$ cat src/rtl/ddr3_app_arbiter_if.sv
// rtl/ddr3_app_arbiter_if.sv - MIG command-port sharing bundle between requesters, arbiter and MIG
interface ddr3_app_arbiter_if #(
    parameter int ADDR_WIDTH = 26
);
    logic                  init_calib_complete;
    logic                  wr_app_en;
    logic [ADDR_WIDTH-1:0] wr_app_addr;
    logic                  wr_app_rdy;
    logic                  rd_app_en;
    logic [ADDR_WIDTH-1:0] rd_app_addr;
    logic                  rd_app_rdy;
    logic                  app_en;
    logic [2:0]            app_cmd;
    logic [ADDR_WIDTH-1:0] app_addr;
    logic                  app_rdy;
    logic                  grant_wr;
    logic                  grant_rd;
    logic [31:0]           wr_cmd_count;
    logic [31:0]           rd_cmd_count;

    // Arbiter view: consumes requests and MIG ready, drives the MIG command and status.
    modport master (
        input  init_calib_complete, wr_app_en, wr_app_addr, rd_app_en, rd_app_addr, app_rdy,
        output wr_app_rdy, rd_app_rdy, app_en, app_cmd, app_addr,
        output grant_wr, grant_rd, wr_cmd_count, rd_cmd_count
    );

    // Environment view: requesters and MIG model.
    modport slave (
        output init_calib_complete, wr_app_en, wr_app_addr, rd_app_en, rd_app_addr, app_rdy,
        input  wr_app_rdy, rd_app_rdy, app_en, app_cmd, app_addr,
        input  grant_wr, grant_rd, wr_cmd_count, rd_cmd_count
    );
endinterface

$ cat src/rtl/ddr3_app_arbiter.sv
// rtl/ddr3_app_arbiter.sv - write/read requester arbiter for the shared DDR3 MIG command port
// Grants one side at a time, bounds a grant to QUANTUM accepts under contention,
// releases after HOLD_CYCLES idle cycles and inserts TURNAROUND dead cycles between sides.
module ddr3_app_arbiter #(
    parameter int ADDR_WIDTH  = 26,
    parameter int QUANTUM     = 64,
    parameter int HOLD_CYCLES = 4,
    parameter int TURNAROUND  = 2
) (
    input  logic                    clk,
    input  logic                    reset,
    ddr3_app_arbiter_if.master      bus
);

    typedef enum logic [3:0] {
        ST_IDLE   = 4'b0001,
        ST_GNT_WR = 4'b0010,
        ST_GNT_RD = 4'b0100,
        ST_TURN   = 4'b1000
    } state_t;

    localparam logic [15:0] QUANTUM_C  = 16'(QUANTUM);
    localparam logic [15:0] QUANTUM_M1 = 16'(QUANTUM - 1);
    localparam logic [7:0]  HOLD_M1    = 8'(HOLD_CYCLES - 1);
    localparam logic [3:0]  TURN_M1    = 4'(TURNAROUND - 1);

    state_t      state_q, state_d;
    logic        last_wr_q, last_wr_d;      // 1: last grant was write, 0: read
    logic [15:0] quantum_cnt_q, quantum_cnt_d;
    logic [7:0]  idle_cnt_q, idle_cnt_d;
    logic [3:0]  turn_cnt_q, turn_cnt_d;
    logic [31:0] wr_cnt_q, wr_cnt_d;
    logic [31:0] rd_cnt_q, rd_cnt_d;

    logic calib;
    logic in_wr;
    logic in_rd;
    logic app_en_w;
    logic accept;
    logic own_en;
    logic other_en;

    assign calib  = bus.init_calib_complete;
    assign in_wr  = (state_q == ST_GNT_WR);
    assign in_rd  = (state_q == ST_GNT_RD);

    // Command mux and combinational handshakes back to the requesters.
    always_comb begin
        app_en_w       = calib & ((in_wr & bus.wr_app_en) | (in_rd & bus.rd_app_en));
        bus.app_en     = app_en_w;
        bus.app_cmd    = in_rd ? 3'b001 : 3'b000;
        bus.app_addr   = in_wr ? bus.wr_app_addr : (in_rd ? bus.rd_app_addr : '0);
        bus.wr_app_rdy = bus.app_rdy & calib & in_wr;
        bus.rd_app_rdy = bus.app_rdy & calib & in_rd;
        accept         = app_en_w & bus.app_rdy;
        own_en         = in_rd ? bus.rd_app_en : bus.wr_app_en;
        other_en       = in_rd ? bus.wr_app_en : bus.rd_app_en;
    end

    // Next-state logic; grant counters are zero outside a grant so they start clean on entry.
    always_comb begin
        state_d       = state_q;
        last_wr_d     = last_wr_q;
        quantum_cnt_d = '0;
        idle_cnt_d    = '0;
        turn_cnt_d    = turn_cnt_q;
        case (state_q)
            ST_IDLE: begin
                if (calib) begin
                    if (bus.wr_app_en && (!bus.rd_app_en || !last_wr_q)) begin
                        state_d = ST_GNT_WR;
                    end else if (bus.rd_app_en) begin
                        state_d = ST_GNT_RD;
                    end
                end
            end
            ST_GNT_WR, ST_GNT_RD: begin
                quantum_cnt_d = (accept && quantum_cnt_q != QUANTUM_C) ? quantum_cnt_q + 16'd1
                                                                       : quantum_cnt_q;
                idle_cnt_d    = own_en ? 8'd0 : idle_cnt_q + 8'd1;
                if (!calib) begin
                    state_d   = ST_IDLE;
                    last_wr_d = in_wr;
                end else if (accept && quantum_cnt_q >= QUANTUM_M1 && other_en) begin
                    state_d    = ST_TURN;
                    turn_cnt_d = TURN_M1;
                    last_wr_d  = in_wr;
                end else if (!own_en && idle_cnt_q == HOLD_M1) begin
                    state_d    = other_en ? ST_TURN : ST_IDLE;
                    turn_cnt_d = TURN_M1;
                    last_wr_d  = in_wr;
                end
            end
            ST_TURN: begin
                if (!calib) begin
                    state_d = ST_IDLE;
                end else if (turn_cnt_q != 4'd0) begin
                    turn_cnt_d = turn_cnt_q - 4'd1;
                end else if (last_wr_q) begin
                    state_d = bus.rd_app_en ? ST_GNT_RD : (bus.wr_app_en ? ST_GNT_WR : ST_IDLE);
                end else begin
                    state_d = bus.wr_app_en ? ST_GNT_WR : (bus.rd_app_en ? ST_GNT_RD : ST_IDLE);
                end
            end
            default: state_d = ST_IDLE;
        endcase
    end

    // Saturating per-side accept counters.
    always_comb begin
        wr_cnt_d = wr_cnt_q;
        rd_cnt_d = rd_cnt_q;
        if (accept && in_wr && wr_cnt_q != 32'hFFFF_FFFF) wr_cnt_d = wr_cnt_q + 32'd1;
        if (accept && in_rd && rd_cnt_q != 32'hFFFF_FFFF) rd_cnt_d = rd_cnt_q + 32'd1;
    end

    // State and counter registers with asynchronous clear.
    always_ff @(posedge clk or posedge reset) begin
        if (reset) begin
            state_q       <= ST_IDLE;
            last_wr_q     <= 1'b0;
            quantum_cnt_q <= '0;
            idle_cnt_q    <= '0;
            turn_cnt_q    <= '0;
            wr_cnt_q      <= '0;
            rd_cnt_q      <= '0;
        end else begin
            state_q       <= state_d;
            last_wr_q     <= last_wr_d;
            quantum_cnt_q <= quantum_cnt_d;
            idle_cnt_q    <= idle_cnt_d;
            turn_cnt_q    <= turn_cnt_d;
            wr_cnt_q      <= wr_cnt_d;
            rd_cnt_q      <= rd_cnt_d;
        end
    end

    assign bus.grant_wr     = in_wr;
    assign bus.grant_rd     = in_rd;
    assign bus.wr_cmd_count = wr_cnt_q;
    assign bus.rd_cmd_count = rd_cnt_q;

endmodule

$ cat src/flat_wrapper.sv
// flat-port wrapper written by rule: the top's interface ports become plain ports
module ddr3_app_arbiter_flat 
#(
    parameter int ADDR_WIDTH  = 26,
    parameter int QUANTUM     = 64,
    parameter int HOLD_CYCLES = 4,
    parameter int TURNAROUND  = 2
)
  (clk, reset, bus_init_calib_complete, bus_wr_app_en, bus_wr_app_addr, bus_rd_app_en, bus_rd_app_addr, bus_app_rdy, bus_wr_app_rdy, bus_rd_app_rdy, bus_app_en, bus_app_cmd, bus_app_addr, bus_grant_wr, bus_grant_rd, bus_wr_cmd_count, bus_rd_cmd_count);
  ddr3_app_arbiter_if #(.ADDR_WIDTH(ADDR_WIDTH)) bus_i ();
  input  logic clk;
  input  logic reset;
  input wire logic [$bits(bus_i.init_calib_complete)-1:0] bus_init_calib_complete;
  input wire logic [$bits(bus_i.wr_app_en)-1:0] bus_wr_app_en;
  input wire logic [$bits(bus_i.wr_app_addr)-1:0] bus_wr_app_addr;
  input wire logic [$bits(bus_i.rd_app_en)-1:0] bus_rd_app_en;
  input wire logic [$bits(bus_i.rd_app_addr)-1:0] bus_rd_app_addr;
  input wire logic [$bits(bus_i.app_rdy)-1:0] bus_app_rdy;
  output wire logic [$bits(bus_i.wr_app_rdy)-1:0] bus_wr_app_rdy;
  output wire logic [$bits(bus_i.rd_app_rdy)-1:0] bus_rd_app_rdy;
  output wire logic [$bits(bus_i.app_en)-1:0] bus_app_en;
  output wire logic [$bits(bus_i.app_cmd)-1:0] bus_app_cmd;
  output wire logic [$bits(bus_i.app_addr)-1:0] bus_app_addr;
  output wire logic [$bits(bus_i.grant_wr)-1:0] bus_grant_wr;
  output wire logic [$bits(bus_i.grant_rd)-1:0] bus_grant_rd;
  output wire logic [$bits(bus_i.wr_cmd_count)-1:0] bus_wr_cmd_count;
  output wire logic [$bits(bus_i.rd_cmd_count)-1:0] bus_rd_cmd_count;
  assign bus_i.init_calib_complete = bus_init_calib_complete;
  assign bus_i.wr_app_en = bus_wr_app_en;
  assign bus_i.wr_app_addr = bus_wr_app_addr;
  assign bus_i.rd_app_en = bus_rd_app_en;
  assign bus_i.rd_app_addr = bus_rd_app_addr;
  assign bus_i.app_rdy = bus_app_rdy;
  assign bus_wr_app_rdy = bus_i.wr_app_rdy;
  assign bus_rd_app_rdy = bus_i.rd_app_rdy;
  assign bus_app_en = bus_i.app_en;
  assign bus_app_cmd = bus_i.app_cmd;
  assign bus_app_addr = bus_i.app_addr;
  assign bus_grant_wr = bus_i.grant_wr;
  assign bus_grant_rd = bus_i.grant_rd;
  assign bus_wr_cmd_count = bus_i.wr_cmd_count;
  assign bus_rd_cmd_count = bus_i.rd_cmd_count;
  ddr3_app_arbiter #(.ADDR_WIDTH(ADDR_WIDTH), .QUANTUM(QUANTUM), .HOLD_CYCLES(HOLD_CYCLES), .TURNAROUND(TURNAROUND)) u_core (.clk(clk), .reset(reset), .bus(bus_i));
endmodule
$ cat config.mk
export PLATFORM = ihp-sg13g2
export DESIGN_NAME = ddr3_app_arbiter_flat
export DESIGN_NICKNAME = d
export VERILOG_FILES = /design/src/rtl/ddr3_app_arbiter_if.sv /design/src/rtl/ddr3_app_arbiter.sv /design/src/flat_wrapper.sv
export SDC_FILE = /design/constraint.sdc
export NUM_CORES = 1
export LEC_CHECK = 0
export BUFFER_PORTS_ARGS = -buffer_cell sg13g2_buf_2
export CORE_ASPECT_RATIO = 0.6
export CORE_MARGIN = 24
export CORE_UTILIZATION = 49
export DETAILED_ROUTE_END_ITERATION = 12
export GPL_ROUTABILITY_DRIVEN = 0
export HOLD_SLACK_MARGIN = 0.02
export PLACE_DENSITY = 0.79
export SLEW_MARGIN = 10
export SYNTH_ARGS = -nofsm -noshare
export SYNTH_HDL_FRONTEND = slang
export SYNTH_SLANG_ARGS = --single-unit
$ cat constraint.sdc
create_clock -name clk -period 2.2 [get_ports clk]
set_clock_uncertainty 0.2 [all_clocks]
set_input_delay 0.11 -clock clk [delete_from_list [all_inputs] [get_ports clk]]
set_output_delay 0.11 -clock clk [all_outputs]
set_load 0.02 [all_outputs]
==> summary.txt, run 1 <==
Detailed routing
  • Post-Route WL: 21370 um
  • Post-DRT Antenna Nets: 0
  • Wire per inst: 28.19 um
  • DRC violations left: 0
  • Initial DRC Count: 192
  • DR pass1 iterations: 4
  • Vias post-DR: 4540
  • Via density per instance: 5.989

Floorplan
  • Die extent in x: 227.7 um
  • IO Pins: 156
  • Rows: 27
  • Area of the core: 18320 um^2
  • Starting density of the core: 0.5183
  • Die extent in y: 155.8 um
  • Well Taps: 0
  • Die area: 35490 um^2

Critical path
  • Reg2Reg Depth: 7
  • R2R Path Start: u_core.state_q[2]$_DFFE_PP0P_
  • Arrival time of the worst setup path: 1660 ps
  • Crit path max fanout: 8
  • CP Class: reg -> out
  • Reg2Reg Setup Slack: 250 ps
  • Critical Path End Type: output pin
  • Worst setup SP type: register
  • Buf/Inv on CP: 5
  • CP Launch Point: u_core.state_q[2]$_DFFE_PP0P_
  • Worst-path cell chain: nor2b_1 > nand2_1 > inv_2 > buf_1 > buf_1 > a22oi_1 > inv_1 > buf_2
  • Slowest cell on crit path: dfrbpq_1
  • Most common cell on crit path: buf_1
  • Worst endpoint required time: 1890 ps
  • Largest delay share family, worst path: buffers and inverters
  • Slowest cell delay on critical path: 260 ps
  • R2R Path End: u_core.state_q[2]$_DFFE_PP0P_

Clocking
  • Clock Tree Root: buf_8
  • Setup Buffers After CTS: 0
  • Clock tree sinks: 97
  • Clk buf depth: 2
  • CTS tree: done
  • Clock transition at the registers of the reported paths: 30 ps
  • H-tree Lvls: 4
  • Total CTS buffers: 17
  • Worst-skew pair later-pin latency: 300 ps

Final layout
  • Sequential cell area: 4752 um^2
  • Share of cells above drive strength 1: 0.2493
  • Multi-input logic area: 4108 um^2
  • Synth-to-layout area growth: 23.25%
  • Layout filler cell count: 899
  • Final Instance Area: 11700 um^2
  • Antenna cells: 0
  • Nets: 803

Timing
  • Fmax: 507.1 MHz
  • Final period util: 0.8964
  • RSZ-0062 raised after global routing: no
  • Final Hold Viols: 0
  • Slew Viols, Final: 0
  • Max-fanout violation count: 1
  • Slew @ Worst Pin: 380.9 ps
  • Relative slew margins: 0.8481
  • Setup_tns: 0 ps
  • Post-route minimum period: 1972 ps
  • Setup violations, final: 0

Power
  • Static Leakage: 493.4 nW
  • Total power per unit cell area: 368.1 nW/um^2
  • IR drop worst, VDD: 0.008636 V

GRT
  • Final global-route overflow total: 0
  • Number of global-route vias before repair: 4792
  • Initial antenna violation count: 0
  • Largest net degree at the start of global routing: 17
  • Overall Global Routing Usage: 0.08142
  • Global-route wire length before repair: 33280 um

Synth
  • Simple-Gate Fraction of Synth Area: 0.2431
  • Synth Warn #: 1
  • Seq/Total Area, Yosys: 0.5004
  • Gate Count Post-Synth: 567
  • Yosys top cell area share: 0.5004
  • Yosys top cell by area: dfrbpq_1
  • Main synth FF type: dfrbpq_1
  • Mean Syn Cell Area: 16.75 um^2
  • Synth cell types: 40
  • XOR/XNOR Fraction of Synth Area: 0.1070
  • Top-count cell post-synth: dfrbpq_1
  • Syn Std Cell Area: 9497 um^2
  • Compound-gate portion of the synthesized area: 0.07861
  • Yosys reg bits: 97
  • Post-synthesis mux area share: 0.003822
  • Largest family of logic cells by synthesized area: simple AND/OR/NAND/NOR gates
  • Ranking of synthesized cells by area: dfrbpq_1 (50%), xnor2_1 (5.8%), xor2_1 (4.9%), nor2_1 (4.4%), a22oi_1 (3.3%)
  • Synth cell count leaders: dfrbpq_1 (97), nor2_1 (58), inv_1 (52)

Outcome
  • Status: complete, but fails checks
  • Failing checks: fanout limit

Placed design
  • Post-detail-place hpwl: 17380 um
  • DP Area: 10770 um^2
  • I/O Buffers: 153

Hold path
  • Worst Hold Class: reg -> reg
  • Hold depth: 2
  • Hold Startpoint: u_core.turn_cnt_q[3]$_DFFE_PP0P_
  • Worst hold endpoint: u_core.turn_cnt_q[3]$_DFFE_PP0P_

Job
  • Max-cap viol count: 0
## how the worst max path moves through the flow
| stage | depth (start not counted) | slack, ps | to |
|---|---|---|---|
| floorplan | 1 | 10 | u_core.bus.rd_cmd_count[0]$_DFFE_PP0P_ |
| global placement | 6 | 460 | u_core.turn_cnt_q[3]$_DFFE_PP0P_ |
| detailed placement | 6 | 380 | u_core.turn_cnt_q[3]$_DFFE_PP0P_ |
| CTS | 8 | 150 | bus_app_addr[17] |
| global route | 8 | 50 | bus_app_addr[19] |
| finish | 8 | 230 | bus_app_addr[19] |
## what timing repair did
item	4_1_cts	5_1_grt
hold buffers	6	0
setup endpoints to repair	0	5
endpoints found under the hold margin	15	0
resized for setup	0	1
## routing by layer
layer   routed length (um)  GRT usage  vias to the layer above
Metal1                   -          -                     2369
Metal2               12080     0.2134                     2074
Metal3                8761     0.1227                       97
Metal4                 531          0                        0
Metal5                   0          0                        -
## worst min-delay path: cells and delay by family, from the launching register on
family / cells / cell delay, ps
buf+inv: 1 / 30
compound gates: 1 / 30
flops: 1 / 180
## report_power, final
group	switching (mW)	internal (mW)	total, mW
Combinational	0.127	0.0898	0.217
Clock	0.544	1.11	1.65
Sequential	0.0357	2.40	2.44
## flip-flops by register name, indices dropped and copies added (netlist names)
signal and cells:
u_core.idle_cnt_q 8, u_core.state_q 4, u_core.turn_cnt_q 4, u_core.bus.rd_cmd_count 32
u_core.last_wr_q 1, u_core.bus.wr_cmd_count 32, u_core.quantum_cnt_q 16
## area by class of cell
class | instances | area share
tie | 2 | 0.001240
timing repair buffer | 190 | 0.1465
clock inverter | 15 | 0.006976
clock buffer | 17 | 0.06402
multi-input combinational | 385 | 0.3510
sequential | 97 | 0.4060
inverter | 52 | 0.02434
## cell families after synthesis
kind of cell,Yosys count
simple gates,242
buf+inv,84
xor+xnor,70
other cells,1
mux,2
flops,97
compound gates,71
## cells in the final DEF, fill, tap and decap left out, drive strengths merged
cell type	instances
tielo	2
nor2	59
o21ai	15
dfrbpq	97
nand4	15
nand3b	5
nand2	42
or4	6
nor4	12
and3	5
or3	5
or2	2
inv	67
nand2b	8
xnor2	38
mux2	2
and2	14
a221oi	5
nand3	31
a21o	5
nor3	20
a22oi	29
xor2	32
dlygate4sd3	6
buf	201
a21oi	17
and4	12
nor2b	6
## through the flow
stage          total power, mW  hold WS (ps)    util  std cells  worst slack (ps)
2_1_floorplan            2.587         49.32       -        568             10.50
3_3_place_gp             2.653         64.23  0.5880        720             461.7
3_5_place_dp             2.666         69.61  0.5880        720             378.6
4_1_cts                  4.343         81.35  0.6387        758             152.5
5_1_grt                  4.434         99.75  0.6388        758             47.00
6_report                 4.308         80.84  0.6388        758             227.9
Note: power is estimated with default switching activity, not from simulation.
==> run 2, diff against run 1 <==
--- a/config.mk
+++ b/config.mk
@@ -5,10 +5,11 @@
 export SDC_FILE = /design/constraint.sdc
 export NUM_CORES = 1
 export LEC_CHECK = 0
+export ABC_AREA = 1
 export BUFFER_PORTS_ARGS = -buffer_cell sg13g2_buf_2
 export CORE_ASPECT_RATIO = 0.6
 export CORE_MARGIN = 24
-export CORE_UTILIZATION = 49
+export CORE_UTILIZATION = 50
 export DETAILED_ROUTE_END_ITERATION = 12
 export GPL_ROUTABILITY_DRIVEN = 0
 export HOLD_SLACK_MARGIN = 0.02
==> run 2 against run 1 <==
Against the previous run: the flow finishes with violations (fanout limit, setup timing); total power rose by 11%; first-iteration DRC count rose to 2.5 times the previous value; register-to-register slack worse by 680 ps; critical path type is now reg -> reg; combinational power rose to 2.7 times the previous value; die area increased by 6.1%.
==> summary.txt, run 2 <==
Clocking
  • Clock tree sinks: 97
  • Clock Tree Root: buf_8
  • Worst-skew pair later-pin latency: 300 ps
  • Total CTS buffers: 17
  • Clock transition at the registers of the reported paths: 30 ps
  • Clk buf depth: 2
  • H-tree Lvls: 4
  • CTS tree: done

Synth
  • Largest family of logic cells by synthesized area: simple AND/OR/NAND/NOR gates
  • Gate Count Post-Synth: 771
  • Synth cell types: 29
  • XOR/XNOR Fraction of Synth Area: 0.06918
  • Synth cell count leaders: nand2_1 (235), inv_1 (106), dfrbpq_1 (97)
  • Seq/Total Area, Yosys: 0.4530
  • Yosys top cell by area: dfrbpq_1
  • Yosys top cell area share: 0.4530
  • Main synth FF type: dfrbpq_1
  • Ranking of synthesized cells by area: dfrbpq_1 (45%), nand2_1 (16%), inv_1 (5.5%), xnor2_1 (5.0%), o21ai_1 (4.2%)
  • Compound-gate portion of the synthesized area: 0.06693
  • Mean Syn Cell Area: 13.61 um^2
  • Synth Warn #: 1
  • Post-synthesis mux area share: 0
  • Top-count cell post-synth: nand2_1
  • Yosys reg bits: 97
  • Syn Std Cell Area: 10490 um^2
  • Simple-Gate Fraction of Synth Area: 0.3215

Final layout
  • Antenna cells: 0
  • Most common cell after layout, fill and taps aside: buf_1
  • Non-filler instance count after layout: 1152
  • Nets: 1197
  • Share of cells above drive strength 1: 0.3064
  • Most frequent cells in the layout: buf_1 (187), buf_2 (163), nand2_1 (139), inv_1 (119), nand2_2 (118)
  • Synth-to-layout area growth: 42.08%
  • Final core utilization: 0.7282
  • Layout filler cell count: 883

Floorplan
  • Rows: 29
  • IO Pins: 156
  • Well Taps: 0
  • Die extent in x: 235 um
  • Starting density of the core: 0.5125
  • Die area: 37650 um^2
  • Area of the core: 20470 um^2
  • Die extent in y: 160.2 um

Power
  • Static Leakage: 469.8 nW
  • Logic pwr share: 0.122
  • Flop pwr share: 0.527
  • IR drop worst, VDD: 0.009312 V
  • Clk pwr share: 0.351
  • Internal Pwr Total: 3.793 mW
  • Total power per unit cell area: 320.8 nW/um^2
  • Sw power: 0.9881 mW
  • Switching Fraction: 0.2067

Detailed routing
  • Initial DRC Count: 485
  • Wire per inst: 24.95 um
  • DR pass1 iterations: 5
  • DRC violations left: 0
  • Via density per instance: 5.688
  • Metal2 Wirelength: 15530 um
  • Post-DRT Antenna Nets: 0
  • Routed length on Metal3: 10900 um
  • Post-Route WL: 28740 um
  • Detail Route Metal4 WL: 2237 um
  • Vias post-DR: 6553

Outcome
  • Status: complete, but fails checks
  • Failing checks: fanout limit, setup timing

Critical path
  • Crit path max fanout: 8
  • Worst setup SP type: register
  • Arrival time of the worst setup path: 2590 ps
  • CP Class: reg -> reg
  • Buf/Inv on CP: 3
  • Most common cell on crit path: nand3_1
  • Largest delay share family, worst path: simple AND/OR/NAND/NOR gates
  • Critical Path End Type: register
  • Worst endpoint required time: 2160 ps
  • Slowest cell delay on critical path: 200 ps
  • Reg2Reg Depth: 18
  • Levels on crit path: 18
  • Slowest cell on crit path: dfrbpq_2
  • Worst-path cell chain: nand3_1 > nor2b_2 > buf_1 > nand2_2 > nor2b_2 > nand3_1 > nor2b_2 > nand4_1 > nor3_2 > nand3_1 > nor3_2 > nand3_1 > nor3_2 > nand4_1 > nand2_2 > buf_8 > buf_16 > xnor2_1

Timing
  • Post-route minimum period: 2625 ps
  • Final Hold Viols: 0
  • Slew Viols, Final: 0
  • Final period util: 1.193
  • Setup violations, final: 63
  • RSZ-0062 raised after global routing: yes
  • Setup_tns: -15720 ps
  • Post-route setup slack: -425.2 ps
  • Fmax: 380.9 MHz
  • Slew @ Worst Pin: 377.2 ps
  • Max-fanout violation count: 1
  • Relative slew margins: 0.8496

Placed design
  • I/O Buffers: 153
  • Placed cell count: 989
  • Post-detail-place hpwl: 18220 um

Hold path
  • Hold depth: 2
  • Worst Hold Class: reg -> reg

GRT
  • Final global-route overflow total: 0
  • Initial antenna violation count: 0
  • Global-route wire length before repair: 42990 um
  • Number of global-route vias before repair: 6393
  • Largest net degree at the start of global routing: 17
  • Overall Global Routing Usage: 0.09786

Job
  • Max-cap viol count: 0
## run 2: kinds of logic (layout without fill, tap and decap cells)
family / after synthesis / count (layout)
xor+xnor: 50 / 50
other cells: 1 / 2
compound gates: 75 / 75
buf+inv: 134 / 514
simple gates: 414 / 414
flops: 97 / 97
## run 2: worst paths after layout
check	endpoint	slack, ps	start
worst max-delay path	u_core.bus.wr_cmd_count[0]$_DFFE_PP0P_	-430	u_core.bus.wr_cmd_count[1]$_DFFE_PP0P_
max in group asynchronous	u_core.state_q[0]$_DFFE_PP1P_	1180	reset
worst min-delay path	u_core.quantum_cnt_q[8]$_DFFE_PP0P_	90	u_core.quantum_cnt_q[8]$_DFFE_PP0P_
min in group asynchronous	u_core.bus.wr_cmd_count[28]$_DFFE_PP0P_	110	reset
worst min register to register	u_core.quantum_cnt_q[8]$_DFFE_PP0P_	90	u_core.quantum_cnt_q[8]$_DFFE_PP0P_
worst max register to register	u_core.bus.wr_cmd_count[0]$_DFFE_PP0P_	-430	u_core.bus.wr_cmd_count[1]$_DFFE_PP0P_
## run 2: metal layers
| metal | GRT usage | vias up | share of wire |
|---|---|---|---|
| Metal1 | - | 3249 | - |
| Metal2 | 0.2546 | 2956 | 0.54 |
| Metal3 | 0.1376 | 337 | 0.38 |
| Metal4 | 0.01319 | 11 | 0.078 |
| Metal5 | 0 | - | 0.0024 |
## run 2: repair_timing
item,in CTS,in global routing
setup endpoints to repair,62,67
resized for setup,48,73
pin swaps,15,43
hold buffers,5,0
hold endpoints to repair,8,0
setup buffers,127,16
## run 2: worst register-to-register path, stage by stage (launching register included)
cell	delay, ps
dfrbpq_2	200
nand3_1	140
nor2b_2	90
buf_1	90
nand2_2	60
nor2b_2	90
nand3_1	170
nor2b_2	100
nand4_1	160
nor3_2	140
nand3_1	130
nor3_2	120
nand3_1	140
nor3_2	130
nand4_1	130
nand2_2	110
buf_8	120
buf_16	80
xnor2_1	90
## run 2: power by group through the flow
stage | sequential, mW | combinational [mW] | clock [mW]
2_1_floorplan | 2.55 | 0.316 | 0
3_3_place_gp | 2.54 | 0.520 | 0
3_5_place_dp | 2.54 | 0.531 | 0
4_1_cts | 2.52 | 0.547 | 1.68
5_1_grt | 2.53 | 0.636 | 1.76
6_report | 2.52 | 0.583 | 1.68
## run 2: metrics by stage
stage          hold slack (ps)  instance area, um^2  setup slack (ps)  total power [mW]
6_report                 87.53                14910            -425.2             4.782
5_1_grt                  101.8                14910            -655.6             4.918
4_1_cts                  52.26                14590            -148.1             4.741
3_5_place_dp             64.50                12470            -157.9             3.071
3_3_place_gp             56.44                12470             25.28             3.057
2_1_floorplan            42.23                10740            -418.7             2.864
## run 2: layout make-up
class                   count  area (um^2)  area share
clock buffers              17        749.3     0.05027
multi-input cells         539         5276      0.3540
repair buffers            375         3433      0.2303
clock inverters            15        81.65    0.005478
inverters                 107        591.5     0.03968
flip-flops and latches     97         4759      0.3193
tie cells                   2        14.52   0.0009738
==> run 3, diff against run 2 <==
--- a/config.mk
+++ b/config.mk
@@ -14,6 +14,7 @@
 export GPL_ROUTABILITY_DRIVEN = 0
 export HOLD_SLACK_MARGIN = 0.02
 export PLACE_DENSITY = 0.79
+export SETUP_SLACK_MARGIN = 0.5
 export SLEW_MARGIN = 10
 export SYNTH_ARGS = -nofsm -noshare
 export SYNTH_HDL_FRONTEND = slang
==> run 3 against run 2 <==
Against the previous run: the flow still finishes with violations (fanout limit, setup timing); global-route usage rose by 0.41 points; fmax fell by 3.8%; total power rose by 3.0%; combinational power rose by 23%; worst setup slack got worse by 100 ps; count of clock-buffer cells in the layout did not move; wire length rose by 15%; non-clock buffer count rose by 78; flip-flop and latch count did not move; sequential share of layout area fell by 2.9 points; final cell count rose by 6.8%; critical endpoint is now u_core.bus.rd_cmd_count[6]$_DFFE_PP0P_; largest power group unchanged.
==> summary.txt, run 3 (synthesized netlist as in run 2, its figures left out) <==
Critical path
  • Reg2Reg Setup Slack: -530 ps
  • Most common cell on crit path: buf_1
  • Worst endpoint required time: 2180 ps
  • R2R Path Start: u_core.bus.rd_cmd_count[0]$_DFFE_PP0P_
  • Slowest cell on crit path: dfrbpq_2
  • Crit path max fanout: 2
  • Slowest cell delay on critical path: 190 ps
  • Arrival time of the worst setup path: 2710 ps
  • Reg2Reg Depth: 29
  • Critical Path End Type: register
  • Worst setup SP type: register
  • CP Class: reg -> reg
  • R2R Path End: u_core.bus.rd_cmd_count[6]$_DFFE_PP0P_

Final layout
  • Multi-input logic area: 5597 um^2
  • Sequential cell area: 4772 um^2
  • Antenna cells: 0
  • Final core utilization: 0.8031
  • Synth-to-layout area growth: 56.69%
  • Nets: 1275
  • Most common cell after layout, fill and taps aside: buf_2
  • Share of cells above drive strength 1: 0.4171
  • Layout filler cell count: 714
  • Most frequent cells in the layout: buf_2 (208), buf_1 (199), nand2_2 (171), inv_1 (105)

Detailed routing
  • DR pass1 iterations: 5
  • Via density per instance: 5.808
  • Post-Route WL: 33040 um
  • Post-DRT Antenna Nets: 0
  • Routed length on Metal3: 12240 um
  • Metal2 Wirelength: 17940 um
  • Initial DRC Count: 599
  • Wire per inst: 26.86 um
  • Vias post-DR: 7144
  • DRC violations left: 0
  • Detail Route Metal4 WL: 2839 um

Clocking
  • CTS tree: done
  • Worst-skew pair later-pin latency: 300 ps
  • Total CTS buffers: 17
  • Clock tree sinks: 97
  • Clock transition at the registers of the reported paths: 30 ps
  • Clock Tree Root: buf_8
  • Clk buf depth: 2
  • H-tree Lvls: 4

Power
  • Total power per unit cell area: 299.7 nW/um^2
  • IR drop worst, VDD: 0.003209 V
  • Static Leakage: 421.3 nW
  • Final Power: 4.926 mW

Timing
  • Setup violations, final: 64
  • Max-fanout violation count: 1
  • Post-route setup slack: -529.0 ps
  • Final period util: 1.240
  • Final Hold Viols: 0
  • Slew @ Worst Pin: 342.7 ps
  • Setup_tns: -26430 ps
  • Fmax: 366.4 MHz
  • Relative slew margins: 0.8633
  • Post-route minimum period: 2729 ps
  • RSZ-0062 raised after global routing: yes
  • Slew Viols, Final: 0

GRT
  • Overall Global Routing Usage: 0.1019
  • Number of global-route vias before repair: 6509
  • Global-route wire length before repair: 44740 um
  • Final global-route overflow total: 0
  • Largest net degree at the start of global routing: 17
  • Initial antenna violation count: 0

Floorplan
  • Area of the core: 20470 um^2
  • Die extent in x: 235 um
  • Die area: 37650 um^2
  • Rows: 29
  • IO Pins: 156
  • Well Taps: 0
  • Starting density of the core: 0.5125
  • Die extent in y: 160.2 um

Job
  • Max-cap viol count: 0

Placed design
  • Post-detail-place hpwl: 19120 um
  • I/O Buffers: 153
  • Pre-CTS setup slack: -108.7 ps

Hold path
  • Hold depth: 1
  • Worst hold endpoint: u_core.idle_cnt_q[0]$_DFF_PP0_
  • Hold Startpoint: u_core.idle_cnt_q[0]$_DFF_PP0_
  • Worst Hold Class: reg -> reg

Outcome
  • Status: complete, but fails checks
  • Failing checks: fanout limit, setup timing
## run 3: cell types whose count changed in the layout (fill, tap and decap cells not counted), sizes merged
cell | before | now
buf | 387 | 464
dlygate4sd3 | 5 | 6
## run 3: layer usage
| layer | share of wire | vias up | GRT usage |
|---|---|---|---|
| Metal3 | 0.37 | 422 | 0.1415 |
| Metal2 | 0.54 | 3314 | 0.2682 |
| Metal5 | 0.00088 | - | 0 |
| Metal4 | 0.086 | 13 | 0.01319 |
| Metal1 | - | 3395 | - |
## run 3: worst max path at each step
stage                                                   end                                    from  slack (ps)  depth (start not counted)
global route        u_core.bus.rd_cmd_count[23]$_DFFE_PP0P_  u_core.bus.rd_cmd_count[0]$_DFFE_PP0P_        -690                         22
floorplan            u_core.bus.wr_cmd_count[1]$_DFFE_PP0P_  u_core.bus.wr_cmd_count[0]$_DFFE_PP0P_        -420                         19
CTS                  u_core.bus.rd_cmd_count[5]$_DFFE_PP0P_  u_core.bus.rd_cmd_count[1]$_DFFE_PP0P_        -120                         28
detailed placement  u_core.bus.rd_cmd_count[27]$_DFFE_PP0P_  u_core.bus.rd_cmd_count[1]$_DFFE_PP0P_        -110                         16
finish               u_core.bus.rd_cmd_count[6]$_DFFE_PP0P_  u_core.bus.rd_cmd_count[0]$_DFFE_PP0P_        -530                         29
global placement     u_core.bus.rd_cmd_count[1]$_DFFE_PP0P_  u_core.bus.rd_cmd_count[1]$_DFFE_PP0P_          10                         16
## run 3: critical path, delay by kind of cell (launching register included)
kind,cells,cell delay (ps)
simple gates,5,420
buf+inv,23,1720
flops,1,190
xor+xnor,1,100
## run 3: final cells by class
type / instances / share of cell area
tie cells: 2 / 0.0008830
multi-input cells: 539 / 0.3405
clock inverters: 15 / 0.004967
flip-flops and latches: 97 / 0.2903
repair buffers: 453 / 0.2791
clock buffers: 17 / 0.04558
inverters: 107 / 0.03863
## run 3: where the power goes
group          total (mW)  switching [mW]  internal, mW
combinational       0.718           0.420         0.298
clock                1.69           0.576          1.11
sequential           2.52          0.0318          2.49
## run 3: what timing repair did
action                                  CTS  global route
setup buffers                           150            53
hold buffers                              6             0
endpoints found under the setup margin  103           111
hold endpoints to repair                 15             0
gates resized for setup                 114           171
pin swaps                                46            59
## run 3: through the flow
| step | cells | cell area, um^2 | hold WS [ps] |
|---|---|---|---|
| floorplan | 772 | 10820 | 42.23 |
| global placement | 989 | 12540 | 57.49 |
| detailed placement | 989 | 12540 | 61.66 |
| CTS | 1177 | 15160 | 69.19 |
| global route | 1230 | 16440 | 85.92 |
| finish | 1230 | 16440 | 67.05 |
